## config.mk

```make
export PLATFORM = asap7
export DESIGN_NAME = spi_ram_arbiter
export DESIGN_NICKNAME = d
export VERILOG_FILES = /design/src/rtl/spi_ram_pkg.sv /design/src/rtl/spi_ram_rtag_pipe.sv /design/src/rtl/spi_ram_arbiter.sv
export SDC_FILE = /design/constraint.sdc
export NUM_CORES = 1
export LEC_CHECK = 0
export BUFFER_PORTS_ARGS = -buffer_cell BUFx2_ASAP7_75t_R
export CORE_UTILIZATION = 48
export CORNER = BC
export DETAILED_ROUTE_END_ITERATION = 8
export GPL_ROUTABILITY_DRIVEN = 0
export HOLD_SLACK_MARGIN = 6.0
export PLACE_DENSITY = 0.82
export RECOVER_POWER = 25
export SLEW_MARGIN = 10
export SYNTH_ARGS = -nofsm -noshare
export SYNTH_HDL_FRONTEND = slang
export SYNTH_HIERARCHICAL = 1
export SYNTH_MINIMUM_KEEP_SIZE = 0
export SYNTH_SLANG_ARGS = --single-unit
```

## constraint.sdc

```tcl
# times in ps, capacitances in fF
create_clock -name clk_i -period 180 [get_ports clk_i]
set_input_delay 9 -clock clk_i [delete_from_list [all_inputs] [get_ports clk_i]]
set_output_delay 9 -clock clk_i [all_outputs]
set_load 5 [all_outputs]
```

## src/rtl/spi_ram_pkg.sv

```systemverilog
// Shared constants and types for the SPI / local-master RAM arbiter.
package spi_ram_pkg;

    localparam int unsigned AW_DEF = 9;
    localparam int unsigned DW_DEF = 32;

    localparam logic OWN_SPI = 1'b0;
    localparam logic OWN_LOC = 1'b1;

    typedef enum logic [3:0] {
        StArb    = 4'b0001,
        StGSpiWr = 4'b0010,
        StGSpiRd = 4'b0100,
        StGLoc   = 4'b1000
    } arb_state_e;

    typedef struct packed {
        logic vld;
        logic own;
    } rtag_t;

endpackage

```

## src/rtl/spi_ram_rtag_pipe.sv

```systemverilog
// Read-return tag pipe: one (valid, owner) entry per grant cycle, RAM_LAT+1 stages deep so the
// last stage lines up with ram_rdata.
module spi_ram_rtag_pipe
    import spi_ram_pkg::*;
#(
    parameter int unsigned RAM_LAT = 1
) (
    input  logic clk_i,
    input  logic rst_i,
    input  logic push_i,
    input  logic own_i,
    output logic vld_o,
    output logic own_o
);

    localparam int unsigned Depth = RAM_LAT + 1;

    rtag_t pipe_q [Depth];
    rtag_t pipe_d [Depth];

    always_comb begin
        pipe_d[0] = {push_i, own_i};
        for (int i = 1; i < Depth; i++) begin
            pipe_d[i] = pipe_q[i-1];
        end
    end

    always_ff @(posedge clk_i) begin
        if (rst_i) begin
            for (int i = 0; i < Depth; i++) begin
                pipe_q[i] <= '0;
            end
        end else begin
            for (int i = 0; i < Depth; i++) begin
                pipe_q[i] <= pipe_d[i];
            end
        end
    end

    assign vld_o = pipe_q[Depth-1].vld;
    assign own_o = pipe_q[Depth-1].own;

endmodule

```

## src/rtl/spi_ram_arbiter.sv

```systemverilog
// Shares one single-port RAM between SPI register-bridge pulses (always win) and a local
// req/gnt master. One RAM access per two cycles; read data routed back by owner tag.
module spi_ram_arbiter
    import spi_ram_pkg::*;
#(
    parameter int unsigned AW      = AW_DEF,
    parameter int unsigned DW      = DW_DEF,
    parameter int unsigned RAM_LAT = 1
) (
    input  logic          clk_i,
    input  logic          rst_i,
    input  logic [14:0]   spi_base_i,
    input  logic          spi_wr_en_i,
    input  logic [AW-1:0] spi_wr_addr_i,
    input  logic [DW-1:0] spi_wr_data_i,
    input  logic          spi_rd_en_i,
    input  logic [AW-1:0] spi_rd_addr_i,
    output logic [DW-1:0] spi_rd_data_o,
    input  logic          loc_req_i,
    input  logic          loc_we_i,
    input  logic [AW-1:0] loc_addr_i,
    input  logic [DW-1:0] loc_wdata_i,
    output logic          loc_gnt_o,
    output logic          loc_rvalid_o,
    output logic [DW-1:0] loc_rdata_o,
    output logic          ram_en_o,
    output logic          ram_we_o,
    output logic [AW-1:0] ram_addr_o,
    output logic [DW-1:0] ram_wdata_o,
    input  logic [DW-1:0] ram_rdata_i,
    output logic          spi_ovf_o
);

    arb_state_e    state_q, state_d;

    logic          wr_vld_q, wr_vld_d;
    logic [AW-1:0] wr_addr_q, wr_addr_d;
    logic [DW-1:0] wr_data_q, wr_data_d;
    logic          rd_vld_q, rd_vld_d;
    logic [AW-1:0] rd_addr_q, rd_addr_d;
    logic          spi_ovf_q, spi_ovf_d;

    logic          ram_en_q, ram_en_d;
    logic          ram_we_q, ram_we_d;
    logic [AW-1:0] ram_addr_q, ram_addr_d;
    logic [DW-1:0] ram_wdata_q, ram_wdata_d;

    logic [DW-1:0] spi_rd_data_q, spi_rd_data_d;
    logic [DW-1:0] loc_rdata_q, loc_rdata_d;

    logic          wr_grant, rd_grant, loc_grant;
    logic          tag_push, tag_own_in, tag_vld, tag_own;
    logic          spi_hit, loc_hit;
    logic [AW-1:0] base;
    logic          unused_base;

    assign base        = spi_base_i[AW-1:0];
    assign unused_base = ^spi_base_i[14:AW];

    assign wr_grant  = (state_q == StGSpiWr);
    assign rd_grant  = (state_q == StGSpiRd);
    assign loc_grant = (state_q == StGLoc);

    // A pulse landing on its own slot's grant cycle is a fresh request, not an overflow.
    always_comb begin
        wr_vld_d  = wr_vld_q;
        wr_addr_d = wr_addr_q;
        wr_data_d = wr_data_q;
        rd_vld_d  = rd_vld_q;
        rd_addr_d = rd_addr_q;
        spi_ovf_d = spi_ovf_q;
        if (wr_grant) wr_vld_d = 1'b0;
        if (rd_grant) rd_vld_d = 1'b0;
        if (spi_wr_en_i) begin
            wr_vld_d  = 1'b1;
            wr_addr_d = base + spi_wr_addr_i;
            wr_data_d = spi_wr_data_i;
            if (wr_vld_q && !wr_grant) spi_ovf_d = 1'b1;
        end
        if (spi_rd_en_i) begin
            rd_vld_d  = 1'b1;
            rd_addr_d = base + spi_rd_addr_i;
            if (rd_vld_q && !rd_grant) spi_ovf_d = 1'b1;
        end
    end

    // Arbitration also looks at incoming pulses so the local master never slips in ahead.
    always_comb begin
        state_d     = StArb;
        ram_en_d    = 1'b0;
        ram_we_d    = 1'b0;
        ram_addr_d  = ram_addr_q;
        ram_wdata_d = ram_wdata_q;
        unique case (state_q)
            StArb: begin
                if (wr_vld_q || spi_wr_en_i) begin
                    state_d = StGSpiWr;
                end else if (rd_vld_q || spi_rd_en_i) begin
                    state_d = StGSpiRd;
                end else if (loc_req_i) begin
                    state_d = StGLoc;
                end
            end
            StGSpiWr: begin
                ram_en_d    = 1'b1;
                ram_we_d    = 1'b1;
                ram_addr_d  = wr_addr_q;
                ram_wdata_d = wr_data_q;
            end
            StGSpiRd: begin
                ram_en_d   = 1'b1;
                ram_addr_d = rd_addr_q;
            end
            StGLoc: begin
                ram_en_d   = 1'b1;
                ram_we_d   = loc_we_i;
                ram_addr_d = loc_addr_i;
                if (loc_we_i) ram_wdata_d = loc_wdata_i;
            end
            default: state_d = StArb;
        endcase
    end

    assign tag_push   = rd_grant | (loc_grant & ~loc_we_i);
    assign tag_own_in = loc_grant ? OWN_LOC : OWN_SPI;

    spi_ram_rtag_pipe #(
        .RAM_LAT(RAM_LAT)
    ) u_rtag_pipe (
        .clk_i (clk_i),
        .rst_i (rst_i),
        .push_i(tag_push),
        .own_i (tag_own_in),
        .vld_o (tag_vld),
        .own_o (tag_own)
    );

    assign spi_hit = tag_vld & (tag_own == OWN_SPI);
    assign loc_hit = tag_vld & (tag_own == OWN_LOC);

    // Returning data bypasses the hold registers so it is visible in the RAM data cycle.
    assign spi_rd_data_o = spi_hit ? ram_rdata_i : spi_rd_data_q;
    assign loc_rdata_o   = loc_hit ? ram_rdata_i : loc_rdata_q;
    assign spi_rd_data_d = spi_rd_data_o;
    assign loc_rdata_d   = loc_rdata_o;

    always_ff @(posedge clk_i) begin
        if (rst_i) begin
            state_q       <= StArb;
            wr_vld_q      <= 1'b0;
            wr_addr_q     <= '0;
            wr_data_q     <= '0;
            rd_vld_q      <= 1'b0;
            rd_addr_q     <= '0;
            spi_ovf_q     <= 1'b0;
            ram_en_q      <= 1'b0;
            ram_we_q      <= 1'b0;
            ram_addr_q    <= '0;
            ram_wdata_q   <= '0;
            spi_rd_data_q <= '0;
            loc_rdata_q   <= '0;
        end else begin
            state_q       <= state_d;
            wr_vld_q      <= wr_vld_d;
            wr_addr_q     <= wr_addr_d;
            wr_data_q     <= wr_data_d;
            rd_vld_q      <= rd_vld_d;
            rd_addr_q     <= rd_addr_d;
            spi_ovf_q     <= spi_ovf_d;
            ram_en_q      <= ram_en_d;
            ram_we_q      <= ram_we_d;
            ram_addr_q    <= ram_addr_d;
            ram_wdata_q   <= ram_wdata_d;
            spi_rd_data_q <= spi_rd_data_d;
            loc_rdata_q   <= loc_rdata_d;
        end
    end

    assign loc_gnt_o    = loc_grant;
    assign loc_rvalid_o = loc_hit;
    assign ram_en_o     = ram_en_q;
    assign ram_we_o     = ram_we_q;
    assign ram_addr_o   = ram_addr_q;
    assign ram_wdata_o  = ram_wdata_q;
    assign spi_ovf_o    = spi_ovf_q;

endmodule

```

Yosys cells after proc, flatten, opt, wreduce, memory -nomap -nowiden
Memory sizes are Yosys's and may differ from the RTL's.
Cells that the tools add are included.
{"block": "totals", "reg_bits": 164, "latch_bits": 0, "ram_bits": 4, "mem_bits_ro": 0, "in_bits": 144, "out_inout_bits": 110, "wordCells": 71, "n_memories": 1}
{"block": "classes", "n_addsub": 2, "multipliers": 0, "div": 0, "order_cmp": 0, "n_eq_ne": 5, "shift": 0, "mux": 24, "bitwise_logic": 9, "n_reduce_logical": 15}
{"memory": "u_rtag_pipe.pipe_q", "words": 2, "word_bits": 2, "rd": 2, "rd_ports_with_merged_regs": 0, "write_ports": 2, "line": "spi_ram_rtag_pipe.sv:18", "text": "rtag_t pipe_q [Depth];"}
{"cell": "2-to-1 mux 32 bit", "count": 3}
{"cell": "case mux 32 bit (2 select lines)", "count": 1}
{"cell": "case mux 9 bit (3 select lines)", "count": 1}
{"cell": "adder 9 bit", "count": 2}
{"cell": "2-to-1 mux 1 bit", "count": 13}
{"cell": "2-to-1 mux 2 bit", "count": 3}
{"cell": "nonzero test 2 bit", "count": 3}
{"cell": "OR reduction 3 bit", "count": 2}
{"cell": "equality test 4 x 1 -> 1 bit, second input constant", "count": 1}
{"cell": "equality test 4 x 2 -> 1 bit, second input constant", "count": 1}
{"cell": "equality test 4 x 3 -> 1 bit, second input constant", "count": 1}
{"cell": "equality test 4 bit, second input constant", "count": 1}
{"cell": "2-to-1 mux 4 bit", "count": 1}
{"cell": "OR reduction 4 bit", "count": 1}
{"cell": "bitwise AND 1 bit", "count": 3}
{"cell": "2-to-1 mux 3 bit", "count": 1}
{"cell": "inverter 1 bit", "count": 3}
{"cell": "bitwise OR 1 bit", "count": 3}
{"cell": "nonzero test 3 bit", "count": 1}
{"cell": "logical AND 1 bit", "count": 2}
{"cell": "zero test 1 bit", "count": 2}
{"cell": "logical OR 1 bit", "count": 2}
{"cell": "inequality test 2 bit, second input constant", "count": 1}
{"cell": "case mux 1 bit (2 select lines)", "count": 1}
{"cell": "other kinds (2)", "count": 2}

Logic depth before layout (Yosys ltp)
Gate-level depths: netlist of run 1.
{"block": "depth", "depth_word": 7, "mapped_depth": 9, "depth_no_buf": 9}

Modules after synthesis
Netlist of run 1, hierarchy kept.
{"mod": "spi_ram_arbiter", "instances": 1, "cells_each": 831, "area_per_inst_um2": 113.549}
{"mod": "spi_ram_rtag_pipe", "instances": 1, "cells_each": 11, "area_per_inst_um2": 1.779}

Worst setup path before layout of run 1
OpenSTA, ideal clock, no wires.
{"block": "synth_timing", "path_type": "reg2reg", "from": "reg state_q[3]", "to": "mem u_rtag_pipe/pipe_q[0][1] (netlist name)", "setup_time_ps": 14.9, "arrival_ps": 167.4, "t_required_ps": 165.1, "path_slack_ps": -2.3, "stages_incl_launch_ff": 8, "n_path_buf": 3, "cell_sequence": "DFFHQNx1 -> INVx1 -> AND4x1 -> BUFx3 -> BUFx6f -> BUFx3 -> AO21x1 -> AND2x4"}
{"item": "from (decl)", "line": "spi_ram_arbiter.sv:34", "text": "arb_state_e state_q, state_d;"}
{"item": "from (signal assigned)", "line": "spi_ram_arbiter.sv:149", "text": "state_q <= StArb;"}
{"item": "from (signal assigned)", "line": "spi_ram_arbiter.sv:163", "text": "state_q <= state_d;"}
{"item": "to (decl)", "line": "spi_ram_rtag_pipe.sv:18"}

==> results of run 1 <==
[final cells by class]
| type | instances | area share (%) |
|---|---|---|
| multi-input cells | 538 | 31.9 |
| clock inverters | 9 | 0.738 |
| clock buffers | 23 | 2.85 |
| flip-flops and latches | 168 | 25.6 |
| inverters | 75 | 1.78 |
| well taps | 114 | 1.74 |
| repair buffers | 798 | 35.4 |
[cells by family after synthesis]
| logic type | Yosys count | share of synthesized area (%) |
|---|---|---|
| DFF | 168 | 42.5 |
| and+or+nand+nor | 267 | 20.7 |
| buffers and inverters | 137 | 7.29 |
| xor gates and xnor gates | 21 | 2.92 |
| AOI/OAI and AO/OA | 237 | 24.9 |
| adders and majority gates | 12 | 1.62 |
[worst max-delay path, stage by stage, from the launching register on]
cell      delay (ps)
DFFHQNx1          39
INVx2             10
INVx2              6
AND2x6            25
BUFx12f           19
NOR2x2             7
AO21x1            20
BUFx3             19
[per-stage QoR]
stage | std cells | hold slack, ps | area (um^2) | setup TNS, ps | setup slack, ps
after floorplan | 842 | 4.21 | 115 | 0 | 1.66
after global placement | 1184 | 23.7 | 136 | -17.6 | -7.63
after detailed placement | 1184 | 24.1 | 136 | -32.0 | -10.9
after CTS | 1512 | -23.8 | 173 | -2220 | -37.8
after global routing | 1725 | 3.71 | 192 | -3721 | -50.7
final | 1725 | 7.42 | 192 | -3121 | -43.2
[worst paths after layout]
path              slack [ps]                      from                       end  depth (start not counted)
setup / recovery         -43  u_rtag_pipe/pipe_q[0][2]         spi_rd_data_o[15]                          7
hold reg to reg           32  u_rtag_pipe/pipe_q[0][0]  u_rtag_pipe/pipe_q[0][2]                          1
hold / removal             7          spi_wr_addr_i[7]              wr_addr_q[8]                          5
setup reg to reg         -22                state_q[2]           ram_wdata_o[20]                          7
[flip-flops by register name (all words and copies together), names as in the netlist, 4 cells and up]
name,cells
spi_rd_data_q,32
u_rtag_pipe/pipe_q,4
loc_rdata_q,32
rd_addr_q,9
ram_addr_o,9
wr_data_q,32
state_q,4
wr_addr_q,9
ram_wdata_o,32
[timing repair]
item | in CTS | in global routing
hold buffers | 253 | 186
setup endpoints to repair | 78 | 106
hold endpoints to repair | 165 | 102
gates cloned | 17 | 7
resized for setup | 226 | 55
pin swaps | 22 | 11
setup buffers | 27 | 25
[cells in the final DEF, fill, tap and decap left out, drive strengths merged, types with 12 or more instances in the layout]
master	n
INV	82
XOR2	12
DFFHQN	168
AO21	44
AND2	84
OA211	85
AOI211	42
NAND2	113
NOR2	39
OA21	41
BUF	821
[report_power, final]
group / switching (uW) / internal (uW) / leakage, uW
logic: 335 / 432 / 0.109
clock network: 631 / 912 / 0.00617
registers: 44.7 / 1490 / 0.0274
total: 1010 / 2840 / 0.143
[routing by layer]
metal / share of wire [%] / up-vias / track usage, %
M1: - / 4336 / -
M2: 29 / 6151 / 26.6
M3: 55 / 991 / 28.4
M4: 11 / 213 / 3.77
M5: 5.6 / 0 / 3.93
M6: 0 / 0 / 0
M7: 0 / - / 0
==> results.sh, run 1 <==
export IMPL_status="complete, but fails checks"
export IMPL_violations="setup timing"
export IMPL_drive_gt1_share_pct=70.9
export IMPL_clock_tree_root_cell="BUFx4"
export IMPL_drt_vias_per_instance=6.78
export IMPL_die_w_um=17.5
export IMPL_multiInputGateArea_um2=61.1
export IMPL_grt_pass1_vias=9890
export IMPL_syn_nets=990
export IMPL_skew_ps=4.40
export IMPL_cts_tree="done"
export IMPL_setup_ws_ps=-43.2
export IMPL_startpoint_type="flop"
export IMPL_regArea_um2=49.0
export IMPL_drt_m2_wl_um=1170
export IMPL_yosysTopAreaCell="DFFHQNx1"
export IMPL_finalMaxSlewViolations=0
export IMPL_clockBufferDepth=2
export IMPL_portBuffers=247
export IMPL_wirelength_um=4060
export IMPL_arrival_ps=214
export IMPL_clk_latency_ps=63
export IMPL_synth_top_cells_by_area="DFFHQNx1 (42%), OA211x2 (8.6%), NAND2x1 (8.6%)"
export IMPL_worst_slew_pin_slew_ps=198
export IMPL_vdd_ir_drop_max_mv=10.8
export IMPL_fin_crit_sh_pct=124
export IMPL_ys_async_sr_fraction_pct=0
export IMPL_fmax_mhz=4480
export IMPL_finalPower_uw=3850
export IMPL_dieArea_um2=306
export IMPL_grt_max_degree=49
export IMPL_syn_area_per_cell_um2=0.137
export IMPL_setup_viol_count_final=109
export IMPL_yosysWarnings=33
export IMPL_pwr_density_cell_nw_per_um2=20100
export IMPL_hold_viol_final=0
export IMPL_die_h_um=17.5
export IMPL_drc_errors=0
export IMPL_leakage_uw=0.143
export IMPL_route_m3_wl_um=2220
export IMPL_fin_nets=1746
export IMPL_slew_headroom_pct=38.2
export IMPL_vias=11700
export IMPL_fin_util_pct=80.6
export IMPL_grtUsageTotal_pct=12.9
export IMPL_yosysMostFrequentCell="DFFHQNx1"
export IMPL_ys_ff_latch=168
export IMPL_yosysUniqueCellTypes=35
export IMPL_path_clk_slew_ps=15
export IMPL_hold_path_class="primary input to flop"
export IMPL_ys_seq_area_share_pct=42.5
export IMPL_grt_pass1_wl_um=5070
export IMPL_area_growth_pct=66.1
export IMPL_timing_max_cap_violations=0
export IMPL_initial_utilization_pct=48.5
export IMPL_io_pins=254
export IMPL_hpwl_um=1850
export IMPL_synthCells=842
export IMPL_crit_fanout=8
export IMPL_criticalPathCategory="flop to output port"
export IMPL_ys_top_cells_by_count="DFFHQNx1 (168), NAND2x1 (113), OA211x2 (85)"
export IMPL_synth_flop_cell="DFFHQNx1"
export IMPL_fillerInstances=803
export IMPL_firstDrtPassIters=4
export IMPL_ant_nets=0
export IMPL_fin_crit_ps=223
export IMPL_syn_area_um2=115
export IMPL_ctsHtreeMaxLevel=4
export IMPL_route_m4_wl_um=441
export IMPL_overflow=0
export IMPL_worstSetupEndpointType="output port"
export IMPL_cts_sinks=168
export IMPL_rsz0062_at_grt="yes"
export IMPL_diodes=0
export IMPL_critical_path_required_ps=171
export IMPL_netlist_area_leader_share_pct=42.5
export IMPL_rows=57
export IMPL_drt_iter0_markers=230
export IMPL_core_area_um2=238
export IMPL_wire_per_inst_um=2.35
export IMPL_numCtsBuffers=17
No activity file was read; power rests on OpenSTA's default activity.
==> run 2, diff against run 1 <==
--- a/constraint.sdc
+++ b/constraint.sdc
@@ -4,2 +4,2 @@
 set_output_delay 9 -clock clk_i [all_outputs]
-set_load 5 [all_outputs]
+set_load 1 [all_outputs]
==> run 2 against run 1 <==
Compared with the run above:
- the flow still finishes with violations (setup timing)
- sequential share of layout area grew 1.0 points
- utilization down 3.1 points
- combinational power shrank 6.3%
- first-iteration DRC count down 14%
- maximum frequency increased by 2.5%
- register-to-register slack better by 20 ps
- hold slack better by 1.2 ps
- routed wire length down 8.7%
- flip-flop and latch count stayed put
- critical endpoint is now spi_rd_data_o[27]
==> results.sh, run 2 (synthesis gave the netlist of run 1 again) <==
export IMPL_timing_max_cap_violations=0
export IMPL_status="complete, but fails checks"
export IMPL_cts_sinks=168
export IMPL_grtUsageTotal_pct=12.2
export IMPL_hp_start="spi_rd_en_i"
export IMPL_layout_commonest_cell="BUFx2"
export IMPL_finalPower_uw=3530
export IMPL_timing_rr_start="state_q[3]"
export IMPL_startpoint_type="flop"
export IMPL_fin_util_pct=77.5
export IMPL_fin_crit_sh_pct=121
export IMPL_worst_path_most_repeated_cell="INVx2"
export IMPL_hold_viol_final=0
export IMPL_path_clk_slew_ps=16
export IMPL_drt_vias_per_instance=6.64
export IMPL_grt_pass1_vias=9746
export IMPL_rows=57
export IMPL_rsz0062_at_grt="yes"
export IMPL_clock_tree_root_cell="BUFx4"
export IMPL_leakage_uw=0.130
export IMPL_setup_viol_count_final=84
export IMPL_critical_path_required_ps=171
export IMPL_die_h_um=17.5
export IMPL_slew_headroom_pct=44.6
export IMPL_worstPathCellList="INVx2, INVx2, AND2x6, BUFx12f, NOR2x2, AO21x1, BUFx3"
export IMPL_crit_family="buffers and inverters"
export IMPL_dpl_cell_count=1184
export IMPL_finalMaxSlewViolations=0
export IMPL_hold_path_class="primary input to flop"
export IMPL_ant_nets=0
export IMPL_vdd_ir_drop_max_mv=8.13
export IMPL_drc_errors=0
export IMPL_vias=11300
export IMPL_worstHoldEndpoint="rd_vld_q"
export IMPL_hpwl_um=1870
export IMPL_instances_no_fill=1710
export IMPL_wirelength_um=3710
export IMPL_initial_utilization_pct=48.5
export IMPL_rr_endpoint="ram_wdata_o[27]"
export IMPL_cts_tree="done"
export IMPL_critPathBufInv=4
export IMPL_setup_ws_ps=-37.8
export IMPL_hold_depth=6
export IMPL_firstDrtPassIters=4
export IMPL_fmax_mhz=4590
export IMPL_fin_crit_ps=218
export IMPL_portBuffers=247
export IMPL_area_growth_pct=59.8
export IMPL_final_cell_mix="BUFx2 (636), DFFHQNx1 (168), BUFx3 (110), NAND2x1 (95), OA211x2 (85)"
export IMPL_diodes=0
export IMPL_grt_max_degree=51
export IMPL_cp_slowest_stage_delay_ps=39
export IMPL_arrival_ps=209
export IMPL_fillerInstances=842
export IMPL_die_w_um=17.5
export IMPL_io_pins=254
export IMPL_worstSetupEndpointType="output port"
export IMPL_ctsHtreeMaxLevel=4
export IMPL_overflow=0
export IMPL_hold_ws_ps=8.67
export IMPL_clk_latency_ps=64
export IMPL_clockBufferDepth=2
export IMPL_reg2reg_depth=7
export IMPL_core_area_um2=238
export IMPL_worst_slew_pin_slew_ps=177
export IMPL_pre_cts_ws_ps=-11.1
export IMPL_drive_gt1_share_pct=69.8
export IMPL_numCtsBuffers=17
export IMPL_drt_iter0_markers=198
export IMPL_wire_per_inst_um=2.17
export IMPL_fin_nets=1732
export IMPL_grt_pass1_wl_um=4810
export IMPL_dieArea_um2=306
export IMPL_violations="setup timing"
export IMPL_r2r_slack_ps=-2
export IMPL_criticalPathCategory="flop to output port"
export IMPL_pwr_density_cell_nw_per_um2=19200
export IMPL_crit_fanout=7
export IMPL_skew_ps=4.82
export IMPL_slowest_stage="DFFHQNx1"
## run 2: cell count changes in the layout (fill, tap and decap cells not counted), sizes merged
cell / before / now
AND2: 84 / 85
AOI21: 7 / 6
BUF: 821 / 800
CKINVDC: 2 / 3
INV: 82 / 85
NAND2: 113 / 115
## run 2: repair_timing
action	4_1_cts	5_1_grt
gates cloned	12	4
setup buffers	19	18
pin swaps	7	28
endpoints found under the setup margin	68	106
hold endpoints to repair	166	102
hold buffers	251	192
gates resized for setup	105	44
## run 2: routing by layer
metal / vias to the layer above / wire [um] / track usage [%]
M1: 4308 / - / -
M2: 5968 / 1090 / 23.9
M3: 872 / 2050 / 27.7
M4: 200 / 374 / 3.50
M5: 0 / 187 / 3.89
M6: 0 / 0 / 0
M7: - / 0 / 0
## run 2: final cells by class
cell class                 instances  area [um^2]  area share (%)
multi-input combinational        540         60.7            33.0
clock buffer                      18         3.81            2.07
clock inverter                    13         1.95            1.06
inverter                          75         3.37            1.83
tap                              114         3.32            1.80
timing repair buffer             782         62.1            33.7
sequential                       168         49.0            26.6
## run 2: worst min-delay path, cell delays in order
cell and delay (ps):
BUFx2 10, BUFx2 12, BUFx2 15, INVx1 15, OA21x2 16, NOR2x1 6
## run 2: power by group
part           switching (uW)  internal, uW
logic                     291           427
clock network             620           654
registers                45.6          1490
## run 2: how the worst max path moves through the flow
stage / from / end / cells after the start
floorplan: state_q[3] / ram_wdata_o[22] / 7
global placement: spi_base_i[0] / wr_addr_q[7] / 10
detailed placement: spi_base_i[0] / wr_addr_q[7] / 10
CTS: u_rtag_pipe/pipe_q[0][2] / spi_rd_data_o[0] / 7
global route: u_rtag_pipe/pipe_q[0][2] / spi_rd_data_o[27] / 7
finish: u_rtag_pipe/pipe_q[0][2] / spi_rd_data_o[27] / 7
## run 2: per-stage QoR
step	setup TNS (ps)	cell area, um^2
final	-2142	184
after global routing	-2785	184
after CTS	-1966	166
after detailed placement	-29.3	136
after global placement	-19.4	136
after floorplan	0	115
==> run 3, diff against run 2 <==
==> constraint.sdc (replaced) <==
# times in ps, capacitances in fF
create_clock -name clk_i -period 180 [get_ports clk_i]
set_input_delay 36 -clock clk_i [delete_from_list [all_inputs] [get_ports clk_i]]
set_output_delay 36 -clock clk_i [all_outputs]
set_load 1 [all_outputs]
==> run 3 against run 2 <==
Compared with the run above:
- the run still ends with setup timing unresolved
- clock power rose by 6%
- flip-flop and latch count did not move
- sequential share of layout area rose by 4.1 points
- global-route usage fell by 1.4 points
- non-clock buffer count fell by 306
- final area fell by 13%
- die area did not move
- cell count fell by 18%
- routed wire length fell by 23%
==> results.sh, run 3 (synthesis gave the netlist of run 1 again) <==
export IMPL_status="complete, but fails checks"
export IMPL_setup_ws_ps=-63.4
export IMPL_rows=57
export IMPL_overflow=0
export IMPL_reg2reg_depth=8
export IMPL_criticalPathCategory="flop to output port"
export IMPL_leakage_uw=0.112
export IMPL_dieArea_um2=306
export IMPL_pwr_density_cell_nw_per_um2=21500
export IMPL_startpoint_type="flop"
export IMPL_layout_commonest_cell="BUFx2"
export IMPL_stdcell_area_um2=160
export IMPL_route_m3_wl_um=1410
export IMPL_grt_max_degree=42
export IMPL_clockBufferDepth=2
export IMPL_firstDrtPassIters=6
export IMPL_skew_ps=4.75
export IMPL_die_w_um=17.5
export IMPL_cts_sinks=168
export IMPL_grt_pass1_wl_um=4300
export IMPL_hold_path_class="primary input to flop"
export IMPL_fin_crit_sh_pct=135
export IMPL_hold_depth=4
export IMPL_hold_viol_final=0
export IMPL_worstSetupEndpointType="output port"
export IMPL_final_cell_mix="BUFx2 (377), DFFHQNx1 (168), NAND2x1 (106), OA211x2 (85), AND2x2 (79)"
export IMPL_fin_nets=1423
export IMPL_ant_nets=0
export IMPL_grt_pass1_vias=8891
export IMPL_vias=9407
export IMPL_arrival_ps=207
export IMPL_route_m4_wl_um=312
export IMPL_finalMaxSlewViolations=0
export IMPL_numCtsBuffers=17
export IMPL_path_clk_slew_ps=15
export IMPL_grtUsageTotal_pct=10.8
export IMPL_cts_tree="done"
export IMPL_violations="setup timing"
export IMPL_vdd_ir_drop_max_mv=8.79
export IMPL_drt_m2_wl_um=979
export IMPL_die_h_um=17.5
export IMPL_worst_slew_pin_slew_ps=191
export IMPL_wire_per_inst_um=2.04
export IMPL_io_pins=254
export IMPL_drive_gt1_share_pct=60.9
export IMPL_drt_vias_per_instance=6.71
export IMPL_critical_path_required_ps=144
export IMPL_drc_errors=0
export IMPL_drt_iter0_markers=193
export IMPL_fin_crit_ps=243
export IMPL_initial_utilization_pct=48.5
export IMPL_timing_max_cap_violations=0
export IMPL_crit_fanout=11
export IMPL_slew_headroom_pct=40.2
export IMPL_area_growth_pct=38.6
export IMPL_finalPower_uw=3430
export IMPL_ctsHtreeMaxLevel=4
export IMPL_post_dp_cell_area_um2=137
export IMPL_hpwl_um=1860
export IMPL_setup_viol_count_final=107
export IMPL_diodes=0
export IMPL_portBuffers=247
export IMPL_rsz0062_at_grt="yes"
export IMPL_fin_util_pct=67.3
export IMPL_clk_latency_ps=63
export IMPL_wirelength_um=2850
export IMPL_core_area_um2=238
export IMPL_fillerInstances=1076
export IMPL_clock_tree_root_cell="BUFx4"
export IMPL_hold_ws_ps=9.05
export IMPL_fmax_mhz=4110
## run 3: cell count changes in the layout (fill, tap and decap cells not counted), moves of 4 or more
| cell | delta |
|---|---|
| INVx3 | -4 |
| BUFx2 | -259 |
| INVx1 | +5 |
| INVx2 | -5 |
| NOR2x2 | -5 |
| BUFx3 | -48 |
| NAND2x2 | -13 |
| NAND2x1 | +11 |
| NOR2x1 | +5 |
## run 3: cell type report
class	count	area [um^2]	share of cell area (%)
Sequential cell	168	49.0	30.6
Clock buffer	20	4.27	2.67
Tap cell	114	3.32	2.08
Inverter	75	3.30	2.06
Timing Repair Buffer	476	39.0	24.4
Clock inverter	11	1.62	1.01
Multi-Input combinational cell	537	59.4	37.2
## run 3: worst paths after layout
kind                            startpoint                       end  slack [ps]
setup / recovery  u_rtag_pipe/pipe_q[0][2]          spi_rd_data_o[0]         -63
hold / removal              loc_wdata_i[0]            ram_wdata_o[0]           9
setup reg to reg                state_q[3]           ram_wdata_o[11]         -19
hold reg to reg   u_rtag_pipe/pipe_q[0][0]  u_rtag_pipe/pipe_q[0][2]          28
## run 3: through the flow
step	worst slack, ps	std cells	setup TNS, ps
floorplan	-13.0	842	-51.9
global placement	-38.3	1190	-314
detailed placement	-40.2	1190	-344
CTS	-60.4	1381	-4227
global route	-70.6	1401	-5135
finish	-63.4	1401	-4416
## run 3: routing by layer
metal / global-route usage (%) / part of all wire, %
M3: 22.4 / 49
M7: 0 / 0
M4: 3.00 / 11
M5: 3.68 / 5.3
M6: 0 / 0
M2: 23.3 / 34
## run 3: critical path, cell delays in order (launching register included)
cell      delay [ps]
DFFHQNx1          36
INVx1              8
INVx1              8
AND2x4            22
BUFx6f            20
NOR2x1             9
AO21x1            20
BUFx2             16
## run 3: what timing repair did
| action | CTS | global route |
|---|---|---|
| hold buffers | 142 | 0 |
| pin swaps | 1 | 20 |
| resized for setup | 46 | 41 |
| endpoints found under the setup margin | 76 | 107 |
| hold endpoints to repair | 140 | 0 |
| cloned | 6 | 7 |
| setup buffers | 12 | 17 |
## run 3: where the power goes
group          internal, uW  switching, uW
Combinational           313            241
Sequential             1490           42.6
Clock                   725            617
